<file path="config.mk">
export PLATFORM = asap7
export DESIGN_NAME = tx_stream_fifo
export DESIGN_NICKNAME = d
export VERILOG_FILES = /design/src/rtl/tx_fifo_pkg.sv /design/src/rtl/tx_fifo_strobe.sv /design/src/rtl/tx_stream_fifo.sv
export SDC_FILE = /design/constraint.sdc
export NUM_CORES = 2
export LEC_CHECK = 0
export BUFFER_PORTS_ARGS = -buffer_cell BUFx2_ASAP7_75t_R
export CAP_MARGIN = 40
export CORE_UTILIZATION = 60
export CORNER = TC
export DETAILED_ROUTE_END_ITERATION = 7
export PLACE_DENSITY = 0.79
export SETUP_SLACK_MARGIN = 10.0
export SKIP_CTS_REPAIR_TIMING = 1
export SYNTH_ARGS = -nofsm -noshare
export SYNTH_HDL_FRONTEND = slang
export SYNTH_SLANG_ARGS = --single-unit
export TNS_END_PERCENT = 50
</file>
<file path="constraint.sdc">
# times in ps, capacitances in fF
create_clock -name clk -period 580 [get_ports clk]
set_clock_uncertainty 15 [all_clocks]
set_input_delay 58 -clock clk [delete_from_list [all_inputs] [get_ports clk]]
set_output_delay 58 -clock clk [all_outputs]
set_load 2 [all_outputs]
</file>
<file path="src/rtl/tx_fifo_pkg.sv">
// tx_fifo_pkg: shared defaults, word type and sizing helper for the transmit FIFO.
package tx_fifo_pkg;

    localparam int TX_DATA_WIDTH = 128;
    localparam int TX_ADDR_BITS  = 4;

    // Word type shared with the transmit serialiser.
    typedef logic [127:0] tx_word_t;

    // Number of bits needed to hold values 0..value-1.
    function automatic int clog2(input int value);
        int r;
        r = 0;
        for (int v = value - 1; v > 0; v = v >> 1) r++;
        return r;
    endfunction

endpackage

</file>
<file path="src/rtl/tx_fifo_strobe.sv">
// tx_fifo_strobe: request qualifier, rising-edge or level strobe of a request input.
//   clk    : clock
//   n_rst  : asynchronous active-low reset
//   req_i  : raw request
//   stb_o  : qualified strobe (edge of req_i when EDGE_MODE=1, req_i itself otherwise)
module tx_fifo_strobe #(
    parameter bit EDGE_MODE = 1'b1
) (
    input  logic clk,
    input  logic n_rst,
    input  logic req_i,
    output logic stb_o
);

    logic prev_q;

    // prev_q resets low so a request held through reset release counts as one edge.
    always_ff @(posedge clk or negedge n_rst) begin
        if (!n_rst) prev_q <= 1'b0;
        else        prev_q <= req_i;
    end

    assign stb_o = EDGE_MODE ? (req_i & ~prev_q) : req_i;

endmodule

</file>
<file path="src/rtl/tx_stream_fifo.sv">
// tx_stream_fifo: parametrised show-ahead transmit FIFO with thresholds and sticky error flags.
//   clk, n_rst            : clock, asynchronous active-low reset
//   write_enable/_data    : write request and word
//   read_enable/read_data : pop request and head word (show-ahead)
//   err_clear             : synchronous clear of overflow/underflow
//   fifo_empty/fifo_full, almost_full/almost_empty, count : occupancy status
//   overflow/underflow    : sticky rejected-write / rejected-read flags
module tx_stream_fifo
    import tx_fifo_pkg::*;
#(
    parameter int DATA_WIDTH    = TX_DATA_WIDTH,
    parameter int ADDR_BITS     = TX_ADDR_BITS,
    parameter bit EDGE_MODE     = 1'b1,
    parameter int AFULL_THRESH  = (1 << ADDR_BITS) - 4,
    parameter int AEMPTY_THRESH = 4
) (
    input  logic                  clk,
    input  logic                  n_rst,
    input  logic                  write_enable,
    input  logic [DATA_WIDTH-1:0] write_data,
    input  logic                  read_enable,
    output logic [DATA_WIDTH-1:0] read_data,
    input  logic                  err_clear,
    output logic                  fifo_empty,
    output logic                  fifo_full,
    output logic                  almost_full,
    output logic                  almost_empty,
    output logic [ADDR_BITS:0]    count,
    output logic                  overflow,
    output logic                  underflow
);

    localparam int DEPTH = 1 << ADDR_BITS;
    localparam logic [ADDR_BITS:0]   DEPTH_C = (ADDR_BITS + 1)'(DEPTH);
    localparam logic [ADDR_BITS:0]   AF_C    = (ADDR_BITS + 1)'(AFULL_THRESH);
    localparam logic [ADDR_BITS:0]   AE_C    = (ADDR_BITS + 1)'(AEMPTY_THRESH);
    localparam logic [ADDR_BITS:0]   CNT_ONE = (ADDR_BITS + 1)'(1);
    localparam logic [ADDR_BITS-1:0] PTR_ONE = ADDR_BITS'(1);

    logic [DATA_WIDTH-1:0] mem_q [DEPTH];
    logic [ADDR_BITS-1:0]  wptr_q, wptr_d, rptr_q, rptr_d;
    logic [ADDR_BITS:0]    count_q, count_d;
    logic                  overflow_q, overflow_d, underflow_q, underflow_d;
    logic                  wr_stb, rd_stb, full, empty, wr_acc, rd_acc;

    tx_fifo_strobe #(.EDGE_MODE(EDGE_MODE)) u_wr_stb (
        .clk   (clk),
        .n_rst (n_rst),
        .req_i (write_enable),
        .stb_o (wr_stb)
    );

    tx_fifo_strobe #(.EDGE_MODE(EDGE_MODE)) u_rd_stb (
        .clk   (clk),
        .n_rst (n_rst),
        .req_i (read_enable),
        .stb_o (rd_stb)
    );

    always_comb begin
        full        = count_q == DEPTH_C;
        empty       = count_q == '0;
        // A write into a full FIFO still fits when a read frees the head slot in the same edge.
        wr_acc      = wr_stb & (~full | rd_stb);
        rd_acc      = rd_stb & ~empty;
        wptr_d      = wr_acc ? wptr_q + PTR_ONE : wptr_q;
        rptr_d      = rd_acc ? rptr_q + PTR_ONE : rptr_q;
        count_d     = (wr_acc & ~rd_acc) ? count_q + CNT_ONE :
                      (rd_acc & ~wr_acc) ? count_q - CNT_ONE : count_q;
        // A new error event takes priority over err_clear in the same cycle.
        overflow_d  = (wr_stb & full & ~rd_stb) | (overflow_q & ~err_clear);
        underflow_d = (rd_stb & empty) | (underflow_q & ~err_clear);
    end

    always_ff @(posedge clk or negedge n_rst) begin
        if (!n_rst) begin
            wptr_q      <= '0;
            rptr_q      <= '0;
            count_q     <= '0;
            overflow_q  <= 1'b0;
            underflow_q <= 1'b0;
        end else begin
            wptr_q      <= wptr_d;
            rptr_q      <= rptr_d;
            count_q     <= count_d;
            overflow_q  <= overflow_d;
            underflow_q <= underflow_d;
        end
    end

    // Storage carries no reset; stale words are unreachable once the pointers reset.
    always_ff @(posedge clk) begin
        if (wr_acc) mem_q[wptr_q] <= write_data;
    end

    assign read_data    = mem_q[rptr_q];
    assign count        = count_q;
    assign fifo_empty   = count_q == '0;
    assign fifo_full    = count_q == DEPTH_C;
    assign almost_full  = count_q >= AF_C;
    assign almost_empty = count_q <= AE_C;
    assign overflow     = overflow_q;
    assign underflow    = underflow_q;

endmodule
</file>
Word-level counts from Yosys, hierarchy flattened
Memory sizes are Yosys's and may differ from the RTL's.
Index checks and enable logic that the tools add are counted.
W data, S select, Z words.
{ "totals": {"reg_bits": 17, "ramBits": 2048, "in_bits": 133, "output_inout_bits": 139, "memories": 1} }
{ "op_classes": {"addsub": 4, "order_cmp": 2, "n_eq_ne": 1, "muxes": 4, "bitwise": 22, "reduce_logical": 2} }
{ "memory_table": {"columns": ["memory", "words", "word_bits", "rd", "rd_ports_with_merged_regs", "wr", "line", "source"], "rows": [
  ["mem_q", 16, 128, 1, 0, 1, "tx_stream_fifo.sv:40", "logic [DATA_WIDTH-1:0] mem_q [DEPTH];"]
]} }
{ "op_table": {"columns": ["operator", "n"], "rows": [
  ["$and A1 B1 Y1", 11],
  ["$mux W5", 2],
  ["$add A4 B1 Y4 const B", 2],
  ["$not A1 Y1", 8],
  ["$add A5 B1 Y5 const B", 1],
  ["$eq A5 B5 Y1 const B", 1],
  ["$ge A5 B4 Y1 const B", 1],
  ["$le A5 B3 Y1 const B", 1],
  ["$logic_not A5 Y1", 1],
  ["$sub A5 B1 Y5 const B", 1],
  ["$or A1 B1 Y1", 3],
  ["$mux W1", 2],
  ["$reduce_bool A2 Y1", 1]
]} }

Longest topological paths before layout
{ "logic_depth": {"depth_word": 8, "mapped_depth": 11, "mapped_depth_nobuf": 9} }

Cells and area by module
Synthesis repeated with hierarchy kept, for this count alone.
{ "unflattened": {"hier_cells": 10382, "hier_area_um2": 1355.211} }
{ "modules_own_cells": {"columns": ["module", "n_inst", "cells_per_inst", "area_per_inst_um2", "seq_area_each_um2"], "rows": [
  ["tx_stream_fifo", 1, 10376, 1354.074, 602.883],
  ["tx_fifo_strobe", 2, 3, 0.569, 0.379]
]} }

Least setup slack after synthesis
Ideal clock, no wire load.
{ "synth_timing": {"kind": "flip-flop to output port", "from": "register rptr_q[0]", "to": "output read_data[101]", "arrival_time_ps": 296.1, "required_ps": 507.0, "setup_slack_ps": 210.9, "stages_incl_launch_ff": 10, "path_buffers": 4, "path_cell_list": "DFFASRHQNx1 > BUFx2 > INVx2 > BUFx2 > BUFx2 > BUFx2 > NAND2x1 > OA211x2 > OR3x1 > AO21x1"} }
{ "synth_between": {"elab_chain_len": 1} }
{ "synth_lines": {"columns": ["element", "line", "source"], "rows": [
  ["from (decl)", "tx_stream_fifo.sv:41", "logic [ADDR_BITS-1:0] wptr_q, wptr_d, rptr_q, rptr_d;"],
  ["from (signal assigned)", "tx_stream_fifo.sv:84", "rptr_q <= rptr_d;"],
  ["$mem_v2 Z16 W128", null, null],
  ["to (decl)", "tx_stream_fifo.sv:22", "output logic [DATA_WIDTH-1:0] read_data,"]
]} }
Every way passes these cells.

Worst setup path after layout
{ "layout_timing": {"from": "register rptr_q[1]", "to": "output read_data[74]"} }
The elaborated chain is that of the path after synthesis.

==> impl_metrics.csv <==
group,metric,value,unit
status,outcome,"finished with violations",
status,violations,"slew limit, setup timing",
final_layout,fillCellCount,10810,
worst_setup_path,crit_chain,"BUFx6f, BUFx12f, OA211x2, OR4x1, AND3x1, BUFx2",
clocking,clock-root-buffer,"BUFx16f",
timing,fmax,1601,MHz
drt,drt_iter0_markers,2587,
timing,setup_violations,29,
placement,hpwlAfterDp,16970,um
placement,portBuffers,271,
yosys,avgSynthCellArea,0.1293,um2
clocking,cts_buffers,108,
yosys,syn_inst,10550,
worst_setup_path,path_class,"reg -> out",
worst_setup_path,crit_family,"compound AO/OA/AOI/OAI gates",
worst_setup_path,crit_fanout,141,
placement,finalWeightedCongestion,0.5670,
worst_setup_path,cp.arrival,551,ps
drt,wire_per_inst,2.686,um
die,core,2263,um2
global_route,grt_pass1_vias,81390,
worst_setup_path,required,507,ps
clocking,htreeDepth,3,
worst_setup_path,cp-end-kind,"output port",
yosys,synthDistinctLibCells,32,
clocking,cts_num_sinks,2065,
clocking,cts_tree,"done",
power,p_leak,1202,nW
power,cellPowerDensity,16250,nW/um2
worst_setup_path,slowest_stage,"OA211x2",
clocking,cts_buffer_depth,3,
yosys,synth-simple-area-share,0.2446,
die,ios,272,
global_route,grt_pass1_wl,44090,um
timing,layout_setup_ws,-44.49,ps
die,row_count,176,
yosys,ys_seq_elements,2065,
yosys,yosysWarnings,1,
die,die_width,49.68,um
yosys,seq_area_frac_synth,0.4426,
die,die_h,49.68,um
power,vdd_ir_drop_max,7.691,mV
yosys,synthAdderAreaFrac,0.0001497,
timing,hold_viol,0,
worst_setup_path,start_kind,"flop",
worst_setup_path,cp_num_buf_inv,3,
yosys,synth_comb_area_leader,"simple AND/OR/NAND/NOR gates",
timing,fin_hold_ws,8.105,ps
timing,slew_headroom,-0.1715,
final_layout,fin_nets,10630,
timing,finalCritPeriodShare,1.077,
drt,via_count,91870,
timing,min_period,624.5,ps
final_layout,n_antenna_cell,0,
final_layout,final_common_cell,"NAND2x1",
die,initial_utilization,0.6026,
drt,drc,0,
clocking,path_clk_slew,18,ps
final_layout,utilization,0.6333,
drt,totalWireLength,29630,um
final_layout,synthToLayoutAreaGrowth,5.088,%
drt,vias_per_cell,8.329,
yosys,synthesis.area,1364,um2
timing,drv_slew,72,
yosys,synth_compound_area_frac,0.2303,
final_layout,drive_above_1_share,0.2542,
timing,tightest_slew,374.9,ps
timing,rsz0062_at_grt,"yes",
final_layout,mostFrequentLayoutCells,"NAND2x1, DFFHQNx1, AO21x1",
global_route,grtUsageTotal,0.1364,
global_route,grt_overflow,0,
worst_setup_path,crit_path_max_incr_delay,118,ps
clocking,clk_latency,108,ps
min_path,hold_path.class,"in -> reg",
run,maxCapViolCount,0,
global_route,grt_max_degree,229,
yosys,synth_xor_area_frac,0.001058,
drt,final_antenna_net_count,0,
die,dieArea,2468,um2
drt,first_pass_iters,6,
[through the flow]
stage          std cells  setup WS, ps  area [um2]  setup TNS (ps)  power [mW]
2_1_floorplan      10570         210.9        1365               0       17.95
3_3_place_gp       10510         95.54        1340               0       19.17
3_5_place_dp       10520         92.53        1342               0       19.32
4_1_cts            10720        -42.63        1406           -2431       23.08
5_1_grt            11030        -35.96        1433          -655.7       23.95
6_report           11030        -44.49        1433          -481.1       23.29
[cells in the mapped netlist]
cell,number,share of area
AND2x2,12,0.00077
AND3x1,62,0.0040
AND3x2,1,0.000075
AND4x1,12,0.00090
AO21x1,1412,0.091
AO32x1,2,0.00017
AO33x2,213,0.023
AOI211x1,1,0.00013
AOI21x1,2,0.00017
BUFx12f,11,0.0021
BUFx2,713,0.038
BUFx3,129,0.0083
BUFx4f,50,0.0043
BUFx6f,82,0.0088
DFFASRHQNx1,17,0.0047
DFFHQNx1,2048,0.44
FAx1,1,0.00015
INVx1,615,0.020
INVx2,1,0.000043
NAND2x1,2175,0.14
NAND3x2,1,0.00021
NOR2x1,1337,0.086
OA211x2,599,0.051
OA21x2,787,0.059
OA33x2,57,0.0061
OAI21x1,3,0.00026
OR2x2,2,0.00013
OR3x1,135,0.0087
OR4x1,60,0.0045
OR5x1,2,0.00017
TIEHIx1,1,0.000032
XNOR2x2,9,0.0011
[cell families (layout without fill, tap and decap cells)]
group | Yosys count | in the layout
buffers and inverters | 1601 | 1623
adder cells (fa/ha/maj) | 1 | 1
AND/OR/NAND/NOR | 3799 | 3799
AO/OA/AOI/OAI | 3076 | 3076
flip-flops | 2065 | 2065
other | 1 | 17
XOR/XNOR | 9 | 9
[final timing paths]
check	startpoint	to	slack, ps	depth (start not counted)
worst min register to register	mem_q[7][99]	mem_q[7][99]	51	2
worst max-delay path	rptr_q[1]	read_data[74]	-44	6
worst max register to register	count[1]	mem_q[0][66]	97	6
worst min-delay path	write_data[107]	mem_q[13][107]	8	3
min in group asynchronous	n_rst	underflow	13	5
max in group asynchronous	n_rst	rptr_q[2]	502	5
[worst min-delay path: cells and delay by family]
kind            cells  cell delay, ps
buf+inv             2              51
compound gates      1              30
[layout make-up]
class	count	area [um2]	share of cell area
Multi-Input combinational cell	6885	649.7	0.4532
Sequential cell	2065	603.6	0.4211
Timing Repair Buffer	804	75.48	0.05266
Clock buffer	171	59.78	0.04170
Inverter	616	27.09	0.01890
Tap cell	441	12.86	0.008972
Clock inverter	32	4.097	0.002858
Tie cell	17	0.7436	0.0005188
[state kept, by name, indices dropped and copies added, names as in the netlist]
| name | cells |
|---|---|
| mem_q | 2048 |
| count | 5 |
| rptr_q | 4 |
| wptr_q | 4 |
| overflow | 1 |
| u_rd_stb.prev_q | 1 |
| u_wr_stb.prev_q | 1 |
| underflow | 1 |
[layer usage]
| metal | GRT usage | vias up | share of wire | routed length, um |
|---|---|---|---|---|
| M3 | 0.2817 | 6064 | 0.49 | 14560 |
| M7 | 0 | - | 0.00027 | 8 |
| M2 | 0.3290 | 50490 | 0.36 | 10700 |
| M4 | 0.02946 | 449 | 0.12 | 3683 |
| M6 | 0 | 8 | 0.00047 | 14 |
| M5 | 0.02486 | 14 | 0.022 | 655 |
| M1 | - | 34850 | - | - |
[power breakdown]
part / total [mW] / switching, mW / internal, mW
Clock: 3.85 / 1.52 / 2.32
Sequential: 9.65 / 1.67 / 7.99
Combinational: 9.79 / 4.43 / 5.35
Total: 23.3 / 7.62 / 15.7
Power figures use the tool's default switching activity.
